<file path="src/rtl/clock_set_ctrl.sv">
// clock_set_ctrl: front-panel controller for the digital clock.
//   Debounces the four panel buttons, runs the set-mode state machine that
//   edits time (hour, minute) then alarm (hour, minute), issues a one-cycle
//   load strobe to the timekeeping datapath, and drives the display's
//   edit-field select and blink signals.
// Ports:
//   clk, clr                 clock, asynchronous active-high reset
//   btn_mode/inc/dec/alarm   raw asynchronous buttons
//   cur_hour, cur_minute     current time from datapath (binary hour, BCD minute)
//   time_load                1-cycle strobe: datapath loads load_hour/load_minute
//   load_hour, load_minute   edited time value (binary hour, BCD minute)
//   alarm_hour, alarm_minute stored alarm (binary hour, BCD minute)
//   alarm_en                 alarm armed
//   edit_sel                 state: 0 RUN, 1 SET_HOUR, 2 SET_MIN, 3 SET_AHOUR, 4 SET_AMIN
//   blink                    blank-enable for the edited field, 0 in RUN
module clock_set_ctrl #(
   parameter int unsigned DEB_CYCLES     = 500000,
   parameter int unsigned TIMEOUT_CYCLES = 500000000,
   parameter int unsigned BLINK_HALF     = 12500000
) (
   input  logic       clk,
   input  logic       clr,
   input  logic       btn_mode,
   input  logic       btn_inc,
   input  logic       btn_dec,
   input  logic       btn_alarm,
   input  logic [4:0] cur_hour,
   input  logic [7:0] cur_minute,
   output logic       time_load,
   output logic [4:0] load_hour,
   output logic [7:0] load_minute,
   output logic [4:0] alarm_hour,
   output logic [7:0] alarm_minute,
   output logic       alarm_en,
   output logic [2:0] edit_sel,
   output logic       blink
);

   localparam logic [2:0] ST_RUN       = 3'd0;
   localparam logic [2:0] ST_SET_HOUR  = 3'd1;
   localparam logic [2:0] ST_SET_MIN   = 3'd2;
   localparam logic [2:0] ST_SET_AHOUR = 3'd3;
   localparam logic [2:0] ST_SET_AMIN  = 3'd4;

   localparam int unsigned DW = $clog2(DEB_CYCLES + 1);
   localparam int unsigned TW = $clog2(TIMEOUT_CYCLES + 1);
   localparam int unsigned BW = $clog2(BLINK_HALF + 1);

   // Button bit positions inside the packed vectors below
   localparam int unsigned B_MODE  = 0;
   localparam int unsigned B_INC   = 1;
   localparam int unsigned B_DEC   = 2;
   localparam int unsigned B_ALARM = 3;

   logic [3:0]    raw;
   logic [3:0]    sync1;
   logic [3:0]    sync2;
   logic [3:0]    level;
   logic [3:0]    press;
   logic [DW-1:0] deb_cnt [4];

   logic [2:0]    state;
   logic [4:0]    edit_h;
   logic [7:0]    edit_m;
   logic [TW-1:0] to_cnt;
   logic [BW-1:0] blink_cnt;

   logic mode_p;
   logic inc_p;
   logic dec_p;
   logic alarm_p;
   logic any_p;
   logic in_set;
   logic timeout;

   assign raw = {btn_alarm, btn_dec, btn_inc, btn_mode};

   // ------------------------------------------------------------------
   // Synchronizers and debouncers. The press pulse is registered so it
   // is glitch-free and coincides with nothing else in the datapath.
   // ------------------------------------------------------------------
   always_ff @(posedge clk or posedge clr) begin
      if (clr) begin
         sync1 <= '0;
         sync2 <= '0;
         level <= '0;
         press <= '0;
         for (int unsigned i = 0; i < 4; i++) begin
            deb_cnt[i] <= '0;
         end
      end else begin
         sync1 <= raw;
         sync2 <= sync1;
         for (int unsigned i = 0; i < 4; i++) begin
            press[i] <= 1'b0;
            if (sync2[i] == level[i]) begin
               deb_cnt[i] <= '0;
            end else if (deb_cnt[i] == DW'(DEB_CYCLES - 1)) begin
               deb_cnt[i] <= '0;
               level[i]   <= sync2[i];
               press[i]   <= sync2[i];
            end else begin
               deb_cnt[i] <= deb_cnt[i] + DW'(1);
            end
         end
      end
   end

   assign mode_p  = press[B_MODE];
   assign inc_p   = press[B_INC];
   assign dec_p   = press[B_DEC];
   assign alarm_p = press[B_ALARM];
   assign any_p   = |press;
   assign in_set  = (state != ST_RUN);
   assign timeout = in_set && !any_p && (to_cnt == TW'(TIMEOUT_CYCLES - 1));

   // The strobe is formed from the registered mode pulse so that it is high
   // while edit_h/edit_m still hold the edited time; the same edge that ends
   // it reseeds the edit registers with the alarm value.
   assign time_load   = mode_p && (state == ST_SET_MIN);
   assign load_hour   = edit_h;
   assign load_minute = edit_m;
   assign edit_sel    = state;

   function automatic logic [7:0] bcd_inc(input logic [7:0] v);
      logic [7:0] r;
      if (v[3:0] == 4'd9) begin
         r = (v[7:4] == 4'd5) ? 8'h00 : {v[7:4] + 4'd1, 4'd0};
      end else begin
         r = {v[7:4], v[3:0] + 4'd1};
      end
      return r;
   endfunction

   function automatic logic [7:0] bcd_dec(input logic [7:0] v);
      logic [7:0] r;
      if (v[3:0] == 4'd0) begin
         r = (v[7:4] == 4'd0) ? 8'h59 : {v[7:4] - 4'd1, 4'd9};
      end else begin
         r = {v[7:4], v[3:0] - 4'd1};
      end
      return r;
   endfunction

   // ------------------------------------------------------------------
   // Set-mode FSM and edit/alarm registers. Priority: mode press, then
   // timeout, then inc/dec (simultaneous inc+dec cancels).
   // ------------------------------------------------------------------
   always_ff @(posedge clk or posedge clr) begin
      if (clr) begin
         state        <= ST_RUN;
         edit_h       <= '0;
         edit_m       <= '0;
         alarm_hour   <= '0;
         alarm_minute <= '0;
         alarm_en     <= 1'b0;
      end else begin
         if (mode_p) begin
            case (state)
               ST_RUN: begin
                  state  <= ST_SET_HOUR;
                  edit_h <= cur_hour;
                  edit_m <= cur_minute;
               end
               ST_SET_HOUR: state <= ST_SET_MIN;
               ST_SET_MIN: begin
                  state  <= ST_SET_AHOUR;
                  edit_h <= alarm_hour;
                  edit_m <= alarm_minute;
               end
               ST_SET_AHOUR: state <= ST_SET_AMIN;
               ST_SET_AMIN: begin
                  state        <= ST_RUN;
                  alarm_hour   <= edit_h;
                  alarm_minute <= edit_m;
                  alarm_en     <= 1'b1;
               end
               default: state <= ST_RUN;
            endcase
         end else if (timeout) begin
            state <= ST_RUN;
         end else if (in_set && (inc_p != dec_p)) begin
            if (state == ST_SET_HOUR || state == ST_SET_AHOUR) begin
               if (inc_p) begin
                  edit_h <= (edit_h == 5'd23) ? 5'd0 : edit_h + 5'd1;
               end else begin
                  edit_h <= (edit_h == 5'd0) ? 5'd23 : edit_h - 5'd1;
               end
            end else begin
               edit_m <= inc_p ? bcd_inc(edit_m) : bcd_dec(edit_m);
            end
         end

         if (!in_set && alarm_p) begin
            alarm_en <= ~alarm_en;
         end
      end
   end

   // ------------------------------------------------------------------
   // Timeout and blink counters. Both restart on every state entry
   // (mode press or timeout) and are held at zero in RUN.
   // ------------------------------------------------------------------
   always_ff @(posedge clk or posedge clr) begin
      if (clr) begin
         to_cnt    <= '0;
         blink_cnt <= '0;
         blink     <= 1'b0;
      end else if (!in_set || mode_p || timeout) begin
         to_cnt    <= '0;
         blink_cnt <= '0;
         blink     <= 1'b0;
      end else begin
         to_cnt <= any_p ? '0 : to_cnt + TW'(1);
         if (blink_cnt == BW'(BLINK_HALF - 1)) begin
            blink_cnt <= '0;
            blink     <= ~blink;
         end else begin
            blink_cnt <= blink_cnt + BW'(1);
         end
      end
   end

endmodule

</file>
<file path="config.mk">
export PLATFORM = asap7
export DESIGN_NAME = clock_set_ctrl
export DESIGN_NICKNAME = d
export VERILOG_FILES = /design/src/rtl/clock_set_ctrl.sv
export SDC_FILE = /design/constraint.sdc
export NUM_CORES = 1
export LEC_CHECK = 0
export ABC_AREA = 0
export BUFFER_PORTS_ARGS = -buffer_cell BUFx3_ASAP7_75t_R
export CAP_MARGIN = 20
export CORE_UTILIZATION = 38
export CORNER = TC
export CTS_CLUSTER_DIAMETER = 10
export DETAILED_ROUTE_END_ITERATION = 10
export REMOVE_ABC_BUFFERS = 1
export SLEW_MARGIN = 5
export SYNTH_ARGS = -nofsm -noshare
export SYNTH_HDL_FRONTEND = slang
export SYNTH_SLANG_ARGS = --single-unit
</file>
<file path="constraint.sdc">
# times in ps, capacitances in fF
create_clock -name clk -period 609 [get_ports clk]
set_input_delay 121.8 -clock clk [delete_from_list [all_inputs] [get_ports clk]]
set_output_delay 121.8 -clock clk [all_outputs]
set_load 0.5 [all_outputs]
</file>
==> flow_summary_export.csv, run 1 <==
group,metric,value,unit
synth,synthFlopType,"DFFASRHQNx1_ASAP7_75t_R",
drt,detail_route.vias_per_cell,7.131,
setup_path,setup.worst_path.class,"reg2out",
cells_and_area,final_cell_mix,"176 x DFFASRHQNx1_ASAP7_75t_R, 176 x TIEHIx1_ASAP7_75t_R, 95 x AND3x1_ASAP7_75t_R",
cells_and_area,drive_gt1_frac,0.2192,
synth,number_of_flip_flops_and_latches_in_the_synthesized_netlist,176,
timing,final-hold-violation-count,0,
die,die_h,20.98,um
power_and_ir_drop,power.total,0.5180,mW
die,floorplan.core_area,352.1,um2
drt,detailroute.via_count,9149,
cells_and_area,nFillCells,1785,
clocking,ctsLongestPathBuffers,2,
synth,synth_top_cells_by_area,"DFFASRHQNx1_ASAP7_75t_R 49%, AND3x1_ASAP7_75t_R 6.1%, NAND2x1_ASAP7_75t_R 5.5%, OR3x1_ASAP7_75t_R 4.6%, XOR2x2_ASAP7_75t_R 4.0%",
status,outcome,"finished clean",
placement,placed_cells,1251,
placement,detailed_place_hpwl,1734,um
clocking,tritoncts,"built",
timing,slew_viol_final,0,
clocking,cts_buffers,17,
cells_and_area,instances_no_fill,1283,
setup_path,timing.critical_path.required,487,ps
drt,first_pass_iters,4,
synth,synthesis.yosys.warnings,1,
grt,first_global_vias,8223,
clocking,postCtsResizedCells,0,
timing,clock_skew,6.059,ps
grt,track_usage,0.06975,
synth,synth.cell_area,136.8,um2
timing,worst_pin_slew,239.0,ps
drt,detail_route.iter0.violations,226,
timing,fmax,2.103,GHz
setup_path,critical_path.max_fanout,16,
setup_path,critical_path_startpoint_category,"flip-flop",
grt,grt_start_max_net_pins,81,
synth,netlist.top_cell.by_area,"DFFASRHQNx1_ASAP7_75t_R",
placement,numPortBuffers,50,
setup_path,critPathArrivalTime,354,ps
die,die_width,20.98,um
die,io-pin-count,51,
flow_run,maxCapViolations,0,
clocking,clock_root_buffer_master,"BUFx4_ASAP7_75t_R",
timing,final_min_period_over_clock_period,0.7808,
clocking,holdBufCountCts,0,
setup_path,crit_path_end_kind,"output pin",
synth,post_synth.cell_area_avg,0.1478,um2
grt,grt_overflow_total,0,
drt,drc_errors,0,
timing,finalCriticalPeriod,475.5,ps
clocking,tritoncts_num_sinks,176,
synth,synth-seq-area-share,0.4876,
grt,grt_pass1_wl,4043,um
die,initial_core_util,0.3886,
timing,slew_headroom,0.2531,
cells_and_area,antenna_cells,0,
clocking,post-cts-setup-buffers,0,
synth,async_flop_share,1.000,
timing,setup_violations,0,
power_and_ir_drop,p_leak,116.6,nW
synth,synth_cells,926,
synth,synth_top_area_share,0.4876,
clocking,ctsHtreeMaxLevel,4,
clocking,clock_pin_slew_on_the_worst_setup_and_hold_paths,18,ps
drt,wl,2476,um
timing,rsz0062_at_grt,"false",
die,rows,69,
synth,synth.distinct_cells,34,
power_and_ir_drop,power.density_cell_area,3315,mW/mm2
drt,routedWlPerCell,1.930,um
die,overall_die_area,440.0,um2
cells_and_area,final_net_count,1151,
power_and_ir_drop,worst_voltage_drop_across_the_vdd_grid,1.667,mV
drt,drtAntennaViolNets,0,
hold_path,min-delay-path-class,"in2reg",
placement,gp_routability_congestion,0.5567,
clocking,clk-insertion-delay-late,87,ps
cells_and_area,area_growth_syn_to_layout,14.19,%
power by group:
group	switching [mW]	leakage, nW	total [mW]	internal (mW)
Combinational	0.0196	83.5	0.0277	0.00804
Sequential	0.00305	25.5	0.200	0.197
Clock	0.140	7.52	0.290	0.150
critical path: stages, from the launching register on:
cell	delay (ps)
DFFASRHQNx1_ASAP7_75t_R	120
INVx1_ASAP7_75t_R	82
AND3x1_ASAP7_75t_R	44
BUFx3_ASAP7_75t_R	19
sequential cells by signal, indices dropped and copies added (netlist names):
| signal | count |
|---|---|
| sync1 | 4 |
| load_minute | 8 |
| level | 4 |
| blink_cnt | 24 |
| load_hour | 5 |
| blink | 1 |
| alarm_en | 1 |
| press | 4 |
| sync2 | 4 |
| edit_sel | 3 |
| alarm_hour | 5 |
| to_cnt | 29 |
| deb_cnt | 76 |
| alarm_minute | 8 |
cell families after synthesis:
kind of cell,synth area share
simple gates,0.2998
xor+xnor,0.05274
buf+inv,0.05125
other cells,0.0003197
compound gates,0.1083
flops,0.4876
path summary, 6_finish.rpt:
kind | from | end | slack, ps | depth (start not counted)
max | edit_sel[1] | time_load | 133 | 3
min | btn_inc | sync1[1] | 33 | 1
max reg2reg | press[0] | blink_cnt[16] | 203 | 7
min reg2reg | sync1[1] | sync2[1] | 46 | 1
max in group asynchronous | clr | blink_cnt[17] | 407 | 3
min in group asynchronous | clr | deb_cnt[53] | 66 | 2
metrics by stage:
stage                     setup TNS (ps)  setup WS, ps  hold WS [ps]  instance area (um2)    util
after floorplan                   -7.362        -3.681         46.63                141.1       -
after global placement                 0         208.7         47.10                150.4  0.4271
after detailed placement               0         207.7         47.04                150.4  0.4271
after CTS                              0         126.1         29.56                156.3  0.4438
after global routing                   0         114.3         26.62                156.3  0.4438
final                                  0         133.5         32.89                156.3  0.4438
synthesized netlist by cell type (2+ instances only):
master and number:
DFFASRHQNx1_ASAP7_75t_R 176, AND3x1_ASAP7_75t_R 95, NAND2x1_ASAP7_75t_R 86, INVx1_ASAP7_75t_R 82
OR3x1_ASAP7_75t_R 72, AND4x1_ASAP7_75t_R 47, BUFx2_ASAP7_75t_R 45, OAI21x1_ASAP7_75t_R 43
OR4x1_ASAP7_75t_R 43, AND2x2_ASAP7_75t_R 38, XOR2x2_ASAP7_75t_R 34, OA21x2_ASAP7_75t_R 29
OR2x2_ASAP7_75t_R 28, AO21x1_ASAP7_75t_R 24, NOR2x1_ASAP7_75t_R 15, OA211x2_ASAP7_75t_R 14
OR5x1_ASAP7_75t_R 12, XNOR2x2_ASAP7_75t_R 11, AND5x1_ASAP7_75t_R 4, AOI22x1_ASAP7_75t_R 4
OAI22x1_ASAP7_75t_R 4, AO22x1_ASAP7_75t_R 3, AOI21x1_ASAP7_75t_R 3, NOR3x1_ASAP7_75t_R 3
OA31x2_ASAP7_75t_R 2
final cells by class:
class / instances / area (um2) / area share
Clock buffer: 21 / 4.126 / 0.02641
Timing Repair Buffer: 58 / 5.249 / 0.03359
Tie cell: 176 / 7.698 / 0.04927
Tap cell: 138 / 4.024 / 0.02575
Sequential cell: 176 / 66.72 / 0.4270
Clock inverter: 11 / 1.750 / 0.01120
Multi-Input combinational cell: 621 / 63.06 / 0.4036
Inverter: 82 / 3.630 / 0.02323
metal layers:
| metal | vias up | track usage | routed length [um] |
|---|---|---|---|
| M7 | - | 0 | 0 |
| M6 | 0 | 0 | 0 |
| M5 | 0 | 0.01658 | 42 |
| M4 | 55 | 0.01680 | 141 |
| M3 | 337 | 0.1352 | 1201 |
| M2 | 5291 | 0.1738 | 1090 |
| M1 | 3466 | - | - |
Power figures use the tool's default switching activity.
==> run 2: changes to the inputs <==
==> constraint.sdc (replaced) <==
# times in ps, capacitances in fF
create_clock -name clk -period 444 [get_ports clk]
set_input_delay 88.8 -clock clk [delete_from_list [all_inputs] [get_ports clk]]
set_output_delay 88.8 -clock clk [all_outputs]
set_load 0.5 [all_outputs]
==> flow_summary_export.csv, run 2 (synthesis results as in run 1) <==
group,metric,value,unit
status,outcome,"finished clean",
cells_and_area,area_growth_syn_to_layout,15.41,%
grt,grt_pass1_wl,4044,um
cells_and_area,nFillCells,1789,
setup_path,worstReg2RegEnd,"blink_cnt[16]",
die,die_h,20.98,um
timing,slew_headroom,0.4206,
cells_and_area,largest_reg_flops,76,
timing,worst_pin_slew,185.4,ps
grt,grt_start_max_net_pins,72,
drt,route.m3.wl,1205,um
clocking,cts_buffers,17,
clocking,ctsHtreeMaxLevel,4,
drt,drc_errors,0,
die,rows,69,
setup_path,timing.critical_path.required,355,ps
drt,detail_route.vias_per_cell,7.097,
setup_path,timing.critical_path.to,"time_load",
power_and_ir_drop,worst_voltage_drop_across_the_vdd_grid,2.244,mV
timing,final_min_period_over_clock_period,0.9322,
die,die_width,20.98,um
placement,gp_routability_congestion,0.5580,
setup_path,regToRegSetupSlack,68,ps
timing,final-hold-violation-count,0,
cells_and_area,drive_gt1_frac,0.2246,
drt,detail_route.iter0.violations,190,
timing,finalCriticalPeriod,413.9,ps
setup_path,critical_path_depth,3,
cells_and_area,final_net_count,1159,
clocking,clk-insertion-delay-late,88,ps
drt,routedWlPerCell,1.919,um
clocking,clock_pin_slew_on_the_worst_setup_and_hold_paths,20,ps
timing,setup_violations,0,
placement,numPortBuffers,50,
timing,finalWorstSetupSlack,30.13,ps
setup_path,path_buf_inv,2,
timing,fmax,2.416,GHz
timing,slew_viol_final,0,
cells_and_area,registers.top_by_ff_count,"deb_cnt",
timing,rsz0062_at_grt,"false",
drt,m4_wirelength_from_detailed_routing,174,um
die,io-pin-count,51,
setup_path,critPathLaunch,"press[0]",
grt,grt_overflow_total,0,
clocking,postCtsResizedCells,0,
clocking,tritoncts,"built",
grt,first_global_vias,8060,
setup_path,critical_path.max_fanout,13,
flow_run,maxCapViolations,0,
setup_path,critPathArrivalTime,325,ps
hold_path,min-delay-path-class,"in2reg",
setup_path,max_stage_delay,99,ps
power_and_ir_drop,power.density_cell_area,4513,mW/mm2
clocking,tritoncts_num_sinks,176,
clocking,clock_root_buffer_master,"BUFx4_ASAP7_75t_R",
drt,first_pass_iters,4,
die,floorplan.core_area,352.1,um2
cells_and_area,layout_top_registers,"deb_cnt (76), to_cnt (29), blink_cnt (24)",
setup_path,critical_path.cell_chain,"INVx1 -> AND3x1 -> BUFx3",
power_and_ir_drop,p_leak,117.3,nW
cells_and_area,instances_no_fill,1291,
setup_path,path_delay_family,"flip-flops",
cells_and_area,antenna_cells,0,
setup_path,setup.worst_path.class,"reg2out",
placement,detailed_place_hpwl,1762,um
grt,track_usage,0.07010,
timing,clock_skew,6.683,ps
setup_path,slowest_stage,"DFFASRHQNx1_ASAP7_75t_R",
placement,placed_cells,1255,
clocking,ctsLongestPathBuffers,2,
drt,drtAntennaViolNets,0,
setup_path,reg2regPathDepth,6,
setup_path,crit_path_end_kind,"output pin",
cells_and_area,final_cell_mix,"176 x DFFASRHQNx1_ASAP7_75t_R, 176 x TIEHIx1_ASAP7_75t_R, 95 x AND3x1_ASAP7_75t_R",
setup_path,critical_path_startpoint_category,"flip-flop",
placement,preCtsSetupSlack,76.37,ps
die,initial_core_util,0.3886,
drt,wl,2478,um
setup_path,timing.rr.start,"to_cnt[0]",
drt,detail_route.wirelength.m2,1047,um
drt,detailroute.via_count,9162,
die,overall_die_area,440.0,um2
run 2: worst min-delay path by stage:
stage / cells past startpoint / start / endpoint
4_1_cts: 2 / btn_alarm / sync1[3]
3_3_place_gp: 1 / sync1[1] / sync2[1]
6_report: 2 / btn_alarm / sync1[3]
2_1_floorplan: 1 / sync1[0] / sync2[0]
5_1_grt: 2 / btn_alarm / sync1[3]
3_5_place_dp: 1 / sync1[1] / sync2[1]
run 2: timing repair:
action / CTS / global route
hold endpoints to repair: 4 / 0
hold buffers: 4 / 0
setup buffers: 0 / 0
run 2: final cells by class:
| type | instances | area [um2] | area share |
|---|---|---|---|
| Inverter | 82 | 3.630 | 0.02299 |
| Tap cell | 138 | 4.024 | 0.02548 |
| Sequential cell | 176 | 66.72 | 0.4225 |
| Tie cell | 176 | 7.698 | 0.04875 |
| Timing Repair Buffer | 66 | 5.890 | 0.03730 |
| Clock buffer | 18 | 3.572 | 0.02262 |
| Multi-Input combinational cell | 621 | 63.06 | 0.3993 |
| Clock inverter | 14 | 3.324 | 0.02105 |
run 2: metrics by stage:
stage | instance area [um2] | hold WS [ps] | setup TNS (ps) | util | power, mW
after floorplan | 141.1 | 46.63 | -27511 | - | 0.3116
after CTS | 157.9 | 10.20 | 0 | 0.4485 | 0.7217
after global routing | 157.9 | 8.003 | 0 | 0.4485 | 0.7386
after detailed placement | 150.7 | 47.54 | 0 | 0.4281 | 0.3207
final | 157.9 | 15.43 | 0 | 0.4485 | 0.7126
after global placement | 150.7 | 47.08 | 0 | 0.4281 | 0.3205
run 2: routing by layer:
metal / share of wire / GRT usage / vias to the layer above
M1: - / - / 3482
M2: 0.42 / 0.1741 / 5215
M3: 0.49 / 0.1344 / 417
M4: 0.070 / 0.01716 / 48
M5: 0.020 / 0.01928 / 0
M6: 0 / 0 / 0
M7: 0 / 0 / -
run 2: report_power, final:
part / switching [mW] / total (mW) / internal (mW)
registers: 0.00421 / 0.274 / 0.270
clock network: 0.208 / 0.399 / 0.191
logic: 0.0272 / 0.0392 / 0.0119
total: 0.240 / 0.713 / 0.473
==> run 3: changes to the inputs <==
==> constraint.sdc (replaced) <==
# times in ps, capacitances in fF
create_clock -name clk -period 470 [get_ports clk]
set_input_delay 70.5 -clock clk [delete_from_list [all_inputs] [get_ports clk]]
set_output_delay 70.5 -clock clk [all_outputs]
set_load 0.5 [all_outputs]
==> flow_summary_export.csv, run 3 (synthesis results as in run 1) <==
group,metric,value,unit
drt,detailroute.via_count,9214,
cells_and_area,drive_gt1_frac,0.2273,
clocking,ctsHtreeMaxLevel,4,
timing,slew_viol_final,0,
clocking,tritoncts,"built",
drt,drc_errors,0,
timing,final_min_period_over_clock_period,0.8721,
timing,setup_violations,0,
drt,wl,2533,um
drt,first_pass_iters,3,
power_and_ir_drop,worst_voltage_drop_across_the_vdd_grid,1.905,mV
setup_path,critical_path_startpoint_category,"flip-flop",
timing,rsz0062_at_grt,"false",
cells_and_area,final_cell_mix,"176 x DFFASRHQNx1_ASAP7_75t_R, 176 x TIEHIx1_ASAP7_75t_R, 95 x AND3x1_ASAP7_75t_R",
setup_path,crit_path_end_kind,"output pin",
clocking,clock_pin_slew_on_the_worst_setup_and_hold_paths,19,ps
status,outcome,"finished with violations",
cells_and_area,layout_top_registers,"deb_cnt (76), to_cnt (29), blink_cnt (24)",
clocking,cts_buffers,17,
cells_and_area,registers.top_by_ff_count,"deb_cnt",
clocking,ctsLongestPathBuffers,2,
placement,placed_cells,1255,
timing,worst_pin_slew,288.7,ps
cells_and_area,final_net_count,1163,
drt,detail_route.iter0.violations,241,
clocking,postCtsResizedCells,0,
timing,finalCriticalPeriod,409.9,ps
clocking,tritoncts_num_sinks,176,
grt,grt_pass1_wl,4094,um
flow_run,maxCapViolations,0,
timing,clock_skew,6.787,ps
drt,routedWlPerCell,1.956,um
clocking,post-cts-setup-buffers,0,
clocking,clk-insertion-delay-late,88,ps
power_and_ir_drop,p_leak,117.9,nW
cells_and_area,area_growth_syn_to_layout,14.88,%
die,initial_core_util,0.3886,
placement,gp_routability_congestion,0.5659,
power_and_ir_drop,power.total,0.6728,mW
die,io-pin-count,51,
hold_path,min-delay-path-class,"in2async",
cells_and_area,largest_reg_flops,76,
setup_path,timing.critical_path.required,400,ps
die,die_h,20.98,um
die,rows,69,
grt,grt_start_max_net_pins,83,
drt,detail_route.vias_per_cell,7.115,
grt,grt_overflow_total,0,
status,failed_checks,"negative hold slack",
placement,detailed_place_hpwl,1780,um
timing,hold_ws,-5.313,ps
grt,track_usage,0.07125,
timing,slew_headroom,0.09793,
setup_path,critPathArrivalTime,339,ps
cells_and_area,antenna_cells,0,
die,die_width,20.98,um
setup_path,critical_path.max_fanout,12,
power_and_ir_drop,power.density_cell_area,4280,mW/mm2
drt,drtAntennaViolNets,0,
clocking,clock_root_buffer_master,"BUFx4_ASAP7_75t_R",
timing,fmax,2.440,GHz
grt,first_global_vias,8327,
die,floorplan.core_area,352.1,um2
clocking,holdBufCountCts,8,
placement,numPortBuffers,50,
die,overall_die_area,440.0,um2
cells_and_area,instances_no_fill,1295,
setup_path,setup.worst_path.class,"reg2out",
timing,final-hold-violation-count,3,
## run 3: changes by cell type in the layout (fill, tap and decap cells not counted), moves of 2 or more
cell	delta
INVx6_ASAP7_75t_R	+2
BUFx2_ASAP7_75t_R	+4
BUFx8_ASAP7_75t_R	+3
CKINVDCx6p67_ASAP7_75t_R	-3
## run 3: where the power goes
part	total [mW]	switching (mW)	leakage (nW)	internal, mW
combinational	0.0371	0.0258	84.9	0.0112
sequential	0.259	0.00404	25.5	0.255
clock	0.376	0.183	7.49	0.193
## run 3: cell type report
type / count / area [um2]
fillers: 1765 / 194.9
clock inverters: 11 / 1.779
clock buffers: 21 / 4.097
flip-flops and latches: 176 / 66.72
inverters: 82 / 3.630
multi-input cells: 621 / 63.06
tie cells: 176 / 7.698
repair buffers: 70 / 6.182
well taps: 138 / 4.024
## run 3: worst paths after layout
check                           slack (ps)            to        start  cells after the start
worst min register to register          44      sync2[3]     sync1[3]                      1
worst max register to register          98  blink_cnt[7]  edit_sel[2]                      6
worst min-delay path                    -5      sync1[1]          clr                      2
min in group clk                        15      sync1[1]      btn_inc                      3
worst max-delay path                    60     time_load  edit_sel[1]                      4
max in group asynchronous              345    to_cnt[22]          clr                      3
## run 3: metrics by stage
step	util	instance area [um2]	setup slack, ps	setup TNS (ps)
floorplan	-	141.1	-142.7	-18310
global placement	0.4281	150.7	108.9	0
detailed placement	0.4281	150.7	106.3	0
CTS	0.4464	157.2	57.38	0
global route	0.4464	157.2	47.19	0
finish	0.4464	157.2	60.13	0
## run 3: worst max-delay path, cell delays in order, from the launching register on
cell and delay (ps):
DFFASRHQNx1_ASAP7_75t_R 98, BUFx3_ASAP7_75t_R 44, INVx1_ASAP7_75t_R 44, AND3x1_ASAP7_75t_R 44, BUFx3_ASAP7_75t_R 21
## run 3: metal layers
layer  wire length [um]  global-route usage  vias up
M7                    0                   0        -
M2                 1070              0.1732     5315
M3                 1251              0.1395      365
M4                  166             0.02038       44
M1                    -                   -     3490
M5                   45             0.01667        0
M6                    0                   0        0
